$ cat src/rtl/disp_demux.sv
// Receive side of a 3-digit multiplexed seven-segment bus: synchronizes the
// active-low enables and segment bus, waits for stable dwells and rebuilds per-digit words.
module disp_demux #(
  parameter int unsigned WIDTH     = 8,
  parameter int unsigned STABLE    = 4,
  parameter int unsigned TIMEOUT_W = 20
) (
  input  logic             clk,
  input  logic             rst,
  input  logic [WIDTH-1:0] sseg_in,
  input  logic [2:0]       en_in,
  output logic [WIDTH-1:0] out0,
  output logic [WIDTH-1:0] out1,
  output logic [WIDTH-1:0] out2,
  output logic [2:0]       digit_valid,
  output logic             frame_done,
  output logic             err_multi,
  output logic             timeout
);

  localparam int unsigned SAMP_W = WIDTH + 3;
  localparam int unsigned CNT_W  = (STABLE > 2) ? $clog2(STABLE) : 1;
  localparam logic [CNT_W-1:0]     STAB_MAX = CNT_W'(STABLE - 1);
  localparam logic [SAMP_W-1:0]    SAMP_IDLE = {3'b111, {WIDTH{1'b0}}};

  // Synchronizers
  logic [2:0]       en_meta_q, en_meta_d, en_sync_q, en_sync_d;
  logic [WIDTH-1:0] sseg_meta_q, sseg_meta_d, sseg_sync_q, sseg_sync_d;

  // Dwell tracking
  logic [SAMP_W-1:0] samp_prev_q, samp_prev_d;
  logic [CNT_W-1:0]  stab_cnt_q, stab_cnt_d;
  logic              captured_q, captured_d;

  // Frame and timeout tracking
  logic [2:0]           seen_q, seen_d;
  logic [TIMEOUT_W-1:0] to_cnt_q, to_cnt_d;

  // Output registers
  logic [WIDTH-1:0] out0_q, out0_d, out1_q, out1_d, out2_q, out2_d;
  logic [2:0]       digit_valid_q, digit_valid_d;
  logic             frame_done_q, frame_done_d;
  logic             err_multi_q, err_multi_d;
  logic             timeout_q, timeout_d;

  // Combinational helpers
  logic [SAMP_W-1:0] samp_s;
  logic              same_s;
  logic              qualified;
  logic [2:0]        dwell_en;
  logic [WIDTH-1:0]  dwell_sseg;
  logic [2:0]        wr_en;
  logic              illegal;
  logic              capture;
  logic [2:0]        seen_base;

  always_ff @(posedge clk or negedge rst) begin
    if (!rst) begin
      en_meta_q     <= 3'b111;
      en_sync_q     <= 3'b111;
      sseg_meta_q   <= '0;
      sseg_sync_q   <= '0;
      samp_prev_q   <= SAMP_IDLE;
      stab_cnt_q    <= '0;
      captured_q    <= 1'b0;
      seen_q        <= '0;
      to_cnt_q      <= '0;
      out0_q        <= '0;
      out1_q        <= '0;
      out2_q        <= '0;
      digit_valid_q <= '0;
      frame_done_q  <= 1'b0;
      err_multi_q   <= 1'b0;
      timeout_q     <= 1'b0;
    end else begin
      en_meta_q     <= en_meta_d;
      en_sync_q     <= en_sync_d;
      sseg_meta_q   <= sseg_meta_d;
      sseg_sync_q   <= sseg_sync_d;
      samp_prev_q   <= samp_prev_d;
      stab_cnt_q    <= stab_cnt_d;
      captured_q    <= captured_d;
      seen_q        <= seen_d;
      to_cnt_q      <= to_cnt_d;
      out0_q        <= out0_d;
      out1_q        <= out1_d;
      out2_q        <= out2_d;
      digit_valid_q <= digit_valid_d;
      frame_done_q  <= frame_done_d;
      err_multi_q   <= err_multi_d;
      timeout_q     <= timeout_d;
    end
  end

  always_comb begin
    en_meta_d   = en_in;
    en_sync_d   = en_meta_q;
    sseg_meta_d = sseg_in;
    sseg_sync_d = sseg_meta_q;

    samp_s      = {en_sync_q, sseg_sync_q};
    same_s      = (samp_s == samp_prev_q);
    samp_prev_d = samp_s;

    // The previous sample is the one that completed the dwell; decoding it
    // keeps a change landing on the qualifying cycle out of the captured word.
    qualified  = (stab_cnt_q == STAB_MAX) && !captured_q;
    dwell_en   = samp_prev_q[SAMP_W-1 -: 3];
    dwell_sseg = samp_prev_q[WIDTH-1:0];

    if (same_s) begin
      stab_cnt_d = (stab_cnt_q == STAB_MAX) ? STAB_MAX : stab_cnt_q + CNT_W'(1);
      captured_d = captured_q | qualified;
    end else begin
      stab_cnt_d = '0;
      captured_d = 1'b0;
    end

    wr_en   = '0;
    illegal = 1'b0;
    if (qualified) begin
      case (dwell_en)
        3'b110:  wr_en = 3'b001;
        3'b101:  wr_en = 3'b010;
        3'b011:  wr_en = 3'b100;
        3'b111:  wr_en = 3'b000;
        default: illegal = 1'b1;
      endcase
    end
    capture = |wr_en;

    out0_d = wr_en[0] ? dwell_sseg : out0_q;
    out1_d = wr_en[1] ? dwell_sseg : out1_q;
    out2_d = wr_en[2] ? dwell_sseg : out2_q;
    digit_valid_d = digit_valid_q | wr_en;
    err_multi_d   = illegal;

    // A completed frame pulses once and restarts the seen mask; a repeated digit restarts it too.
    frame_done_d = (seen_q == 3'b111);
    seen_base    = frame_done_d ? 3'b000 : seen_q;
    seen_d       = seen_base;
    if (capture) begin
      seen_d = (|(seen_base & wr_en)) ? wr_en : (seen_base | wr_en);
    end

    to_cnt_d  = capture ? '0 : ((&to_cnt_q) ? to_cnt_q : to_cnt_q + TIMEOUT_W'(1));
    timeout_d = !capture && (&to_cnt_d);
    if (timeout_d) begin
      digit_valid_d = '0;
      seen_d        = '0;
    end
  end

  assign out0        = out0_q;
  assign out1        = out1_q;
  assign out2        = out2_q;
  assign digit_valid = digit_valid_q;
  assign frame_done  = frame_done_q;
  assign err_multi   = err_multi_q;
  assign timeout     = timeout_q;

endmodule

$ cat config.mk
export PLATFORM = ihp-sg13g2
export DESIGN_NAME = disp_demux
export DESIGN_NICKNAME = d
export VERILOG_FILES = /design/src/rtl/disp_demux.sv
export SDC_FILE = /design/constraint.sdc
export NUM_CORES = 1
export LEC_CHECK = 0
export BUFFER_PORTS_ARGS = -buffer_cell sg13g2_buf_2
export CAP_MARGIN = 20
export CORE_ASPECT_RATIO = 1.1
export CORE_MARGIN = 20
export CORE_UTILIZATION = 50
export DETAILED_ROUTE_END_ITERATION = 12
export PLACE_DENSITY_LB_ADDON = 0.2
export SETUP_SLACK_MARGIN = 0.2
export SYNTH_ARGS = -nofsm -noshare
export SYNTH_HDL_FRONTEND = slang
export SYNTH_SLANG_ARGS = --single-unit
$ cat constraint.sdc
create_clock -name clk -period 1.7 [get_ports clk]
set_input_delay 0.17 -clock clk [delete_from_list [all_inputs] [get_ports clk]]
set_output_delay 0.17 -clock clk [all_outputs]
set_load 0.02 [all_outputs]
# ---- Word level (Yosys, flattened, before mapping)
# Cells that the tools add are included.
# Widths: inputs -> output; s select.
dict set report totals {
  regBits 89
  inputBits 13
}
dict set report classes {
  addsub 2
  eq_ne 7
  mux 14
  bitwise 4
  reduce_logical 9
}
# op count
set op_table {}
lappend op_table {{$mux 20} 2}
lappend op_table {{$reduce_and 20->1} 2}
lappend op_table {{$add 20x1->20 const B} 1}
lappend op_table {{$mux 3} 6}
lappend op_table {{$eq 3x3->1 const B} 4}
lappend op_table {{$eq 11x11->1} 1}
lappend op_table {{$pmux 3 s3} 1}
lappend op_table {{$or 3x3->3} 2}
lappend op_table {{$reduce_or 3->1} 2}
lappend op_table {{$mux 2} 2}
lappend op_table {{$reduce_or 4->1} 1}
lappend op_table {{$and 3x3->3} 1}
lappend op_table {{$eq 3x2->1 const B} 1}
lappend op_table {{$mux 1} 3}
lappend op_table {{$add 2x1->2 const B} 1}
lappend op_table {{$eq 2x2->1 const B} 1}
lappend op_table {{$logic_and 1x1->1} 2}
lappend op_table {{$logic_not 1->1} 2}
lappend op_table {{$or 1x1->1} 1}

# ---- Logic depth before layout (Yosys ltp)
# Gate-level depths: netlist of the first run.
dict set report logic_depth {
  ltp_word 8
  mapped_depth 7
  mapped_depth_nobuf 6
}

# ---- Least setup slack after synthesis of the first run
# OpenSTA, ideal clock, no wires.
dict set report synth_path {
  path_type {register -> register}
  from {register to_cnt_q[5]}
  to {register timeout_q, in the netlist timeout}
  setup_time_ns 0.117
  t_arrival_ns 1.182
  required_ns 1.583
  path_slack_ns 0.401
  path_stages_with_launch 7
  n_path_buf 1
  path_cell_list {dfrbpq_1 > nand4_1 > nor4_2 > xor2_1 > and4_1 > buf_8 > nand2b_1}
}
dict set report synth_between {
  elab_chain_len 5
  word_cells_on_any_way 6
  classes_between {1 x add/sub; 2 x mux; 3 x reduce/logical}
}
# item line
set synth_rtl {}
lappend synth_rtl {{start, declared} 37} ;# logic [TIMEOUT_W-1:0] to_cnt_q, to_cnt_d;
lappend synth_rtl {{start signal, assigned} 84} ;# to_cnt_q <= to_cnt_d;
lappend synth_rtl {{$add 20x1->20 / $reduce_and 20->1 (equally long branches)} 146} ;# to_cnt_d = capture ? '0 : ((&to_cnt_q) ? to_cnt_q : to_cnt_q + TIMEOUT_W'(1));
lappend synth_rtl {{$mux 20 (*) (2 in series)} 146}
lappend synth_rtl {{$reduce_and 20->1 (*)} 147} ;# timeout_d = !capture && (&to_cnt_d);
lappend synth_rtl {{$logic_and 1x1->1 (*)} 147}
lappend synth_rtl {{named net timeout_d} 44} ;# logic timeout_q, timeout_d;
lappend synth_rtl {{end signal, assigned} 91} ;# timeout_q <= timeout_d;
lappend synth_rtl {{end, declared} 44}
# Mark *: on every way through the listed nets, which the timed path passes. The rest lies on a longest branch.
# A chain may end at the register's enable or synchronous reset.

# ---- Final worst setup path of the first run
dict set report layout_path {
  from {register to_cnt_q[7]}
  to {register timeout_q, in the netlist timeout}
}
# Same word-level chain as after synthesis.

==> metrics, run 1 <==
period utilization 83.7%; Clk pin slew, worst setup/hold paths 0.04 ns; Hold Slack 0.0554 ns; clock sinks 89; die height 158 um; FMAX 703 MHz; HPWL Detailed 6.59 mm; failing checks fanout limit; Mapped Area 0.00633 sq mm; final setup TNS 0 ns; setup violators final 0; Final Util 62.0%; top-count cell post-synth dfrbpq_1; syn_nets 281; R2R setup slack 0.28 ns; drt wl/cell 24.5 um; CP startpoint kind flop; Area Growth Syn to Fin 18.9%; reg-to-reg startpoint to_cnt_q[7]; Hold Fails Final Rpt 0; Reg2Reg Capture Point timeout; Design Area, Final 0.00753 sq mm; die width 147 um; Mapped Cells 268; status finished, violations left; Metal3 GRT Util 9.19%; vias after detailed routing 2,274; Final Total Pwr 4.15 mW; WL final 9.19 mm; Via density 6.06; Hold Crit Class in -> async; Crit path required time 1.92 ns; root buf cell buf_4; dpl cells 330; first-pass GRT wire length 14.6 mm; ant diodes 0; # Taps 0; average instance area after synthesis 23.6 sq um; Iter 0 DRT Violations 94; layout cell share with drive strength beyond 1 18.1%; grt total ovfl 0; Non-Filler Instances 375; CTS Buf Count 17; normalized max-slew margin 88.8%; post-synth cell types 27; Worst setup EP type flop; setup ws final 0.278 ns; Post-DP Area 0.00684 sq mm; GR Util Metal4 0%; initial antenna violation count 0; Starting Density 52.2%; placer congestion estimate 0.479; worst slew pin tran 0.280 ns; DRT Pass-1 Iters 4; dominant cell type by area after synthesis dfrbpq_1; Tmin final 1.42 ns; num rows 30; GRT Util Overall 5.75%; dpl ws 0.264 ns; WS Path Type reg -> reg; LEAKAGE 338 nW; Top Ports 43; Synth top area share 68.9%; RSZ-0062 raised after global routing false; WL Metal4 72 um; worst skew pair latency 0.34 ns; Final nets 383; H-Tree Depth 4; #FFs+latches synth 89; CP Max Fanout 7; Routed Antenna Nets 0; Metal2 Wirelength 4.98 mm; pins over their fanout limit 1; CTS tree done; VDD IR max 4.29 mV; core footprint 0.0121 sq mm; Main synth FF type dfrbpq_1; Max-cap violations 0; clock skew 0.00353 ns; Synth area leaders dfrbpq_1 (69%), mux2_1 (6.9%), xor2_1 (3.9%); R2R depth 7; Post-synth top cells dfrbpq_1 (89), a21oi_1 (24), mux2_1 (24), xor2_1 (17), inv_1 (14); vias in the first global route 2,369; sequential fraction of the synthesis area 68.9%; Pwr Density 551 mW/mm^2; CP arrival 1.64 ns; Metal3 Routed Length 4.13 mm; CTS Buffer Depth 2; max-slew violation count 0; DRC viols 0; synth warn 1; Metal2 Use GR 14.5%; largest net degree at the start of global routing 17; port buffer count 42; Die Area 0.0233 sq mm; GR peak layer Metal2
-- metal layers --
| metal | share of wire [%] | vias up |
|---|---|---|
| Metal1 | - | 1207 |
| Metal2 | 54 | 1037 |
| Metal3 | 45 | 30 |
| Metal4 | 0.78 | 0 |
| Metal5 | 0 | - |
-- kinds of logic after synthesis --
group	after synthesis	share of synthesized area (%)
AOI/OAI and AO/OA	37	5.36
xor gates and xnor gates	26	5.96
buffers and inverters	23	2.55
DFF	89	68.9
muxes	24	6.88
and+or+nand+nor	69	10.4
-- power breakdown --
group / switching (mW) / internal [mW] / total [mW]
Sequential: 0.0166 / 2.83 / 2.85
Clock: 0.504 / 0.722 / 1.23
Combinational: 0.0382 / 0.0372 / 0.0754
Total: 0.559 / 3.59 / 4.15
-- repair_timing --
| item | CTS | global route |
|---|---|---|
| setup endpoints to repair | 0 | 12 |
| hold endpoints to repair | 11 | 0 |
| setup buffers | 0 | 10 |
| hold buffers | 11 | 0 |
| resized for setup | 0 | 0 |
-- critical path: stages (launching register included) --
cell      delay [ns]
dfrbpq_1        0.24
nand4_1         0.15
buf_2           0.13
nor4_1          0.19
xnor2_1         0.13
nor3_1          0.10
and4_1          0.26
nand2b_1        0.10
-- worst max-delay path by stage --
stage	start	to	slack, ns	cells after the start
2_1_floorplan	to_cnt_q[5]	timeout	0.40	6
3_3_place_gp	to_cnt_q[3]	timeout	0.33	7
3_5_place_dp	to_cnt_q[8]	to_cnt_q[4]	0.26	6
4_1_cts	to_cnt_q[8]	to_cnt_q[4]	0.26	6
5_1_grt	to_cnt_q[7]	to_cnt_q[4]	0.18	7
6_report	to_cnt_q[7]	timeout	0.28	7
-- sequential cells by signal (all words and copies together), names as in the netlist, 2 cells and up --
name and cells:
out0 8, stab_cnt_q 2, sseg_meta_q 8, en_sync_q 3
out2 8, en_meta_q 3, to_cnt_q 20, digit_valid 3
sseg_sync_q 8, out1 8, seen_q 3, samp_prev_q 11
-- cells in the final DEF, fill, tap and decap left out --
cell / instances
mux2_1: 24
xnor2_1: 9
nand3b_1: 1
xor2_1: 17
nand3_1: 10
nor2_2: 1
nor2b_1: 3
nor3_1: 7
nand2_2: 1
buf_4: 1
dlygate4sd3_1: 11
o21ai_1: 12
and2_1: 2
and4_1: 2
a21oi_1: 24
nand2_1: 11
a21o_1: 1
dfrbpq_1: 89
buf_2: 48
buf_1: 33
nor2_1: 8
or2_1: 2
nand4_1: 9
and3_1: 1
nand2b_1: 2
buf_8: 16
nor4_1: 8
inv_1: 21
nor4_2: 1
-- final cells by class --
| cell class | count | area, sq um |
|---|---|---|
| Fill cell | 576 | 4610 |
| Sequential cell | 89 | 4360 |
| Multi-Input combinational cell | 156 | 1810 |
| Timing Repair Buffer | 92 | 855 |
| Clock buffer | 17 | 392 |
| Inverter | 14 | 76.2 |
| Clock inverter | 7 | 38.1 |
Note: power is estimated with default switching activity, not from simulation.
==> run 2: changes to the inputs <==
Clock period 1.7 ns to 1.45 ns, I/O delays scaled along.
==> run 2 against run 1 <==
The run still ends with fanout limit unresolved. Flip-flop and latch count stayed put. Core utilization rose by 3.3 points. Via count grew 3.4%. Clock skew is 0.0014 ns higher. Clock power rose by 24%.
==> metrics, run 2 (synthesis results as in run 1) <==
status finished, violations left; failing checks fanout limit; CP Max Fanout 4 (-3); most common cell after layout, fill and taps aside dfrbpq_1; CTS tree done; WS Path Type reg -> reg; HPWL Detailed 6.97 mm (+5.9%); layout cell share with drive strength beyond 1 25.6% (+7.5 points); pins over their fanout limit 1 (unchanged); Final nets 406 (+6.0%); grt total ovfl 0 (unchanged); Worst setup EP type flop; first-pass GRT wire length 15.6 mm (+6.3%); FMAX 733 MHz (+4.2%); Routed Antenna Nets 0 (unchanged); RSZ-0062 raised after global routing true; Pwr Density 624 mW/mm^2 (+13%); worst skew pair latency 0.34 ns (about the same); worst slew pin tran 0.222 ns (-0.0581 ns); vias in the first global route 2,431 (+2.6%); normalized max-slew margin 91.1% (+2.3 points); largest net degree at the start of global routing 17 (unchanged); setup violators final 0 (unchanged); final setup TNS 0 ns (unchanged); VDD IR max 6.76 mV (+58%); Via density 5.79 (-4.5%); ant diodes 0 (unchanged); Top Ports 43 (unchanged); worst setup path startpoint to_cnt_q[11]; core footprint 0.0121 sq mm (unchanged); die width 147 um (unchanged); Design Area, Final 0.00793 sq mm (+5.4%); top flop regs to_cnt_q (20), samp_prev_q (11); root buf cell buf_4; reg-to-reg startpoint to_cnt_q[11]; CTS Buffer Depth 2 (unchanged); CTS Buf Count 17 (unchanged); GRT Util Overall 6.14% (+0.38 points); Area Growth Syn to Fin 25.3%; clock sinks 89 (unchanged); die height 158 um (unchanged); num rows 30 (unchanged); Tmin final 1.36 ns (-0.0572 ns); # Taps 0 (unchanged); Hold Fails Final Rpt 0 (unchanged); vias after detailed routing 2,351 (+3.4%); placer congestion estimate 0.486 (+1.4%); R2R depth 10 (+3); Filler Cell Count 548 (-4.9%); Starting Density 52.2% (unchanged); H-Tree Depth 4 (unchanged); max-slew violation count 0 (unchanged); Die Area 0.0233 sq mm (unchanged); Largest register FFs 20 (unchanged); WL final 10.0 mm (+8.9%); DRC viols 0 (unchanged); Iter 0 DRT Violations 137 (+46%); CP arrival 1.58 ns (-0.06 ns); most frequent cells in the layout dfrbpq_1 (81), buf_1 (54), buf_2 (53); CP startpoint kind flop; clock skew 0.00495 ns (+0.00142 ns); Reg2Reg Capture Point to_cnt_q[14]; drt wl/cell 24.6 um (+0.60%); initial antenna violation count 0 (unchanged); Crit path required time 1.66 ns (-0.26 ns); Final Util 65.4% (+3.3 points); largest reg by FF count to_cnt_q; Hold Crit Class in -> async; R2R setup slack 0.09 ns (-0.19 ns); DRT Pass-1 Iters 4 (unchanged); LEAKAGE 321 nW (-5.0%); port buffer count 42 (unchanged); period utilization 94.1% (+10 points); Max-cap violations 0 (unchanged); Clk pin slew, worst setup/hold paths 0.03 ns (about the same); Post-DP Area 0.00691 sq mm (+0.90%)
==> run 2: cell count changes in the layout (fill, tap and decap cells not counted), sizes merged <==
cell and delta:
buf +31
==> run 2: report_power, final <==
part	internal (mW)	total, mW	switching (mW)
Clock	0.908	1.53	0.617
Sequential	3.32	3.34	0.0199
Combinational	0.0430	0.0874	0.0443
==> run 2: critical path, cell delays in order, from the launching register on <==
cell,delay [ns]
dfrbpq_2,0.20
nand4_1,0.11
buf_2,0.12
nor4_2,0.16
xnor2_1,0.17
buf_1,0.12
buf_1,0.07
buf_1,0.07
buf_1,0.08
buf_1,0.08
a21oi_1,0.06
==> run 2: metrics by stage <==
stage,worst slack (ns),instances,total power [mW],hold slack [ns]
2_1_floorplan,0.167,268,3.39,0.177
3_3_place_gp,0.136,336,3.44,0.184
3_5_place_dp,0.0582,336,3.44,0.184
4_1_cts,0.203,390,4.99,0.0538
5_1_grt,0.0311,406,5.10,0.0332
6_report,0.0851,406,4.95,0.0503
==> run 2: how the worst max path moves through the flow <==
stage                     endpoint  cells after the start
floorplan                  timeout                      6
global placement           timeout                      5
detailed placement  digit_valid[2]                      6
CTS                        timeout                      7
global route          to_cnt_q[14]                     10
finish                to_cnt_q[14]                     10
==> run 2: layer usage <==
layer	vias to the layer above	global-route usage (%)	wire length (um)
Metal3	28	9.35	4190
Metal1	1268	-	-
Metal5	-	0	0
Metal2	1055	16.1	5630
Metal4	0	0	181
==> run 2: area by class of cell <==
type / instances / area (sq um) / share of cell area (%)
Clock buffer: 25 / 450 / 5.67
Multi-Input combinational cell: 156 / 1910 / 24.1
Timing Repair Buffer: 115 / 1090 / 13.7
Clock inverter: 7 / 38.1 / 0.480
Inverter: 14 / 76.2 / 0.960
Sequential cell: 89 / 4370 / 55.1
==> run 2: repair_timing <==
item,CTS,global route
hold buffers,11,0
setup buffers,11,16
endpoints found under the setup margin,34,48
endpoints found under the hold margin,11,0
pin swaps,7,15
resized for setup,8,27
==> run 3: changes to the inputs <==
Settings changed: MAX_ROUTING_LAYER from default to Metal4.
Clock period 1.45 ns to 1.2 ns, I/O delays scaled along.
==> run 3 against run 2 <==
The flow finishes with violations (fanout limit, setup timing). First-iteration DRC count rose by 20%. Hold slack got worse by 0.012 ns. Sequential power rose by 21%. Cell area rose by 2.8%. Via count fell by 0.89%. Flip-flop and latch count did not move. Die area did not move. Combinational power rose by 32%. Global-route usage rose by 2.4 points. Fmax rose by 6.9%. Critical endpoint is now timeout.
==> metrics, run 3 (synthesis results as in run 1) <==
worst-path cell chain nand3_1 -> nor4_2 -> xnor2_1 -> nor3_2 -> and4_2 -> nand2b_1; Tmin final 1.28 ns (-0.0878 ns); top flop regs to_cnt_q (20), samp_prev_q (11); dpl cells 359 (+6.8%); WL final 9.90 mm (-1.0%); # Taps 0 (unchanged); Metal2 Wirelength 5.46 mm (-3.0%); largest reg by FF count to_cnt_q; Area Growth Syn to Fin 28.8%; pins over their fanout limit 1 (unchanged); worst setup path startpoint to_cnt_q[2]; WL Metal4 182 um (+0.55%); largest net degree at the start of global routing 17 (unchanged); footprint of the multi-input gates 0.00197 sq mm (+3.3%); drt wl/cell 23.8 um (-3.4%); reg-to-reg startpoint to_cnt_q[2]; normalized max-slew margin 91.1% (about the same); ant diodes 0 (unchanged); grt total ovfl 0 (unchanged); Critical Path Max Stage Delay 0.23 ns (+0.03 ns); setup violators final 21 (+21); CP startpoint kind flop; CP Max Fanout 7 (+3); H-Tree Depth 4 (unchanged); period utilization 106% (+12 points); VDD IR max 12.1 mV (+79%); setup ws final -0.0771 ns (-0.162 ns); Pwr Density 736 mW/mm^2 (+18%); Max-cap violations 0 (unchanged); Hold Fails Final Rpt 0 (unchanged); Via density 5.60 (-3.3%); HPWL Detailed 6.96 mm (-0.18%); CTS Buf Count 17 (unchanged); failing checks fanout limit, setup timing; CP arrival 1.49 ns (-0.09 ns); WS Path Type reg -> reg; Design Area, Final 0.00815 sq mm (+2.8%); initial antenna violation count 0 (unchanged); slowest CP cell and4_2; Hold Crit Class in -> async; Routed Antenna Nets 0 (unchanged); Metal3 Routed Length 4.26 mm (+1.6%); root buf cell buf_4; Register Area 0.00437 sq mm (-0.12%); DRT Pass-1 Iters 4 (unchanged); Final Total Pwr 6.00 mW (+21%); Final nets 416 (+2.5%); Iter 0 DRT Violations 164 (+20%); most frequent cells in the layout dfrbpq_1 (84), buf_1 (56), buf_2 (54); FMAX 783 MHz (+6.9%); Largest register FFs 20 (unchanged); CP top delay family simple AND/OR/NAND/NOR gates; layout cell share with drive strength beyond 1 28.1% (+2.5 points); worst skew pair latency 0.33 ns (about the same); num rows 30 (unchanged); Final Util 67.2% (+1.8 points); max-slew violation count 0 (unchanged); die width 147 um (unchanged); CTS tree done; clock skew 0.00381 ns (-0.00113 ns); Post-DP Area 0.00715 sq mm (+3.5%); Die Area 0.0233 sq mm (unchanged); Non-Filler Instances 416 (+2.5%); RSZ-0062 raised after global routing true; Clk pin slew, worst setup/hold paths 0.03 ns (about the same); DRC viols 0 (unchanged); placer congestion estimate 0.593 (+22%); vias after detailed routing 2,330 (-0.89%); Starting Density 52.2% (unchanged); status finished, violations left; die height 158 um (unchanged); CTS Buffer Depth 2 (unchanged); clock sinks 89 (unchanged); Worst setup EP type flop; Top Ports 43 (unchanged); Filler Cell Count 565 (+3.1%); port buffer count 42 (unchanged); first-pass GRT wire length 15.5 mm (-0.60%); core footprint 0.0121 sq mm (unchanged); GRT Util Overall 8.49% (+2.4 points); vias in the first global route 2,483 (+2.1%); worst slew pin tran 0.224 ns (+0.00172 ns); Crit path required time 1.41 ns (-0.25 ns); Crit path buffers/inverters 0 (-6); most common cell after layout, fill and taps aside dfrbpq_1; LEAKAGE 304 nW (-5.4%); Highest Signal Layer Metal4
run 3: what timing repair did:
item | CTS | global route
setup buffers | 8 | 6
endpoints found under the setup margin | 54 | 54
cloned | 0 | 0
pin swaps | 6 | 9
resized for setup | 24 | 20
endpoints found under the hold margin | 11 | 0
hold buffers | 11 | 0
run 3: power by group:
part           internal (mW)  switching [mW]
registers               4.01          0.0235
logic                 0.0560          0.0590
clock network           1.10           0.751
run 3: worst register-to-register path: stages, from the launching register on:
cell and delay (ns):
dfrbpq_1 0.21, nand3_1 0.21, nor4_2 0.19, xnor2_1 0.15, nor3_2 0.09, and4_2 0.23
nand2b_1 0.09
run 3: cell type report:
type / instances / share of cell area [%]
Sequential cell: 89 / 53.6
Multi-Input combinational cell: 156 / 24.2
Timing Repair Buffer: 125 / 15.3
Clock buffer: 25 / 5.52
Inverter: 14 / 0.935
Clock inverter: 7 / 0.467
run 3: layer usage:
metal / up-vias / track usage, %
Metal5: - / -
Metal1: 1288 / -
Metal4: 0 / 0
Metal3: 33 / 9.39
Metal2: 1009 / 15.8
run 3: final timing paths:
check	slack, ns	to	cells past startpoint
max	-0.08	timeout	6
min	0.04	to_cnt_q[4]	1
max reg2reg	-0.08	timeout	6
min reg2reg	0.19	sseg_sync_q[4]	0
max in group asynchronous	0.75	samp_prev_q[6]	3
min in group clk	0.19	sseg_sync_q[4]	0
run 3: stage by stage:
| step | TNS (ns) | hold WS [ns] | worst slack [ns] |
|---|---|---|---|
| final | -0.656 | 0.0378 | -0.0771 |
| after floorplan | -0.517 | 0.152 | -0.0816 |
| after CTS | -0.101 | 0.0351 | -0.0354 |
| after detailed placement | -0.380 | 0.184 | -0.0729 |
| after global routing | -2.63 | 0.0197 | -0.190 |
| after global placement | 0 | 0.184 | 0.0116 |
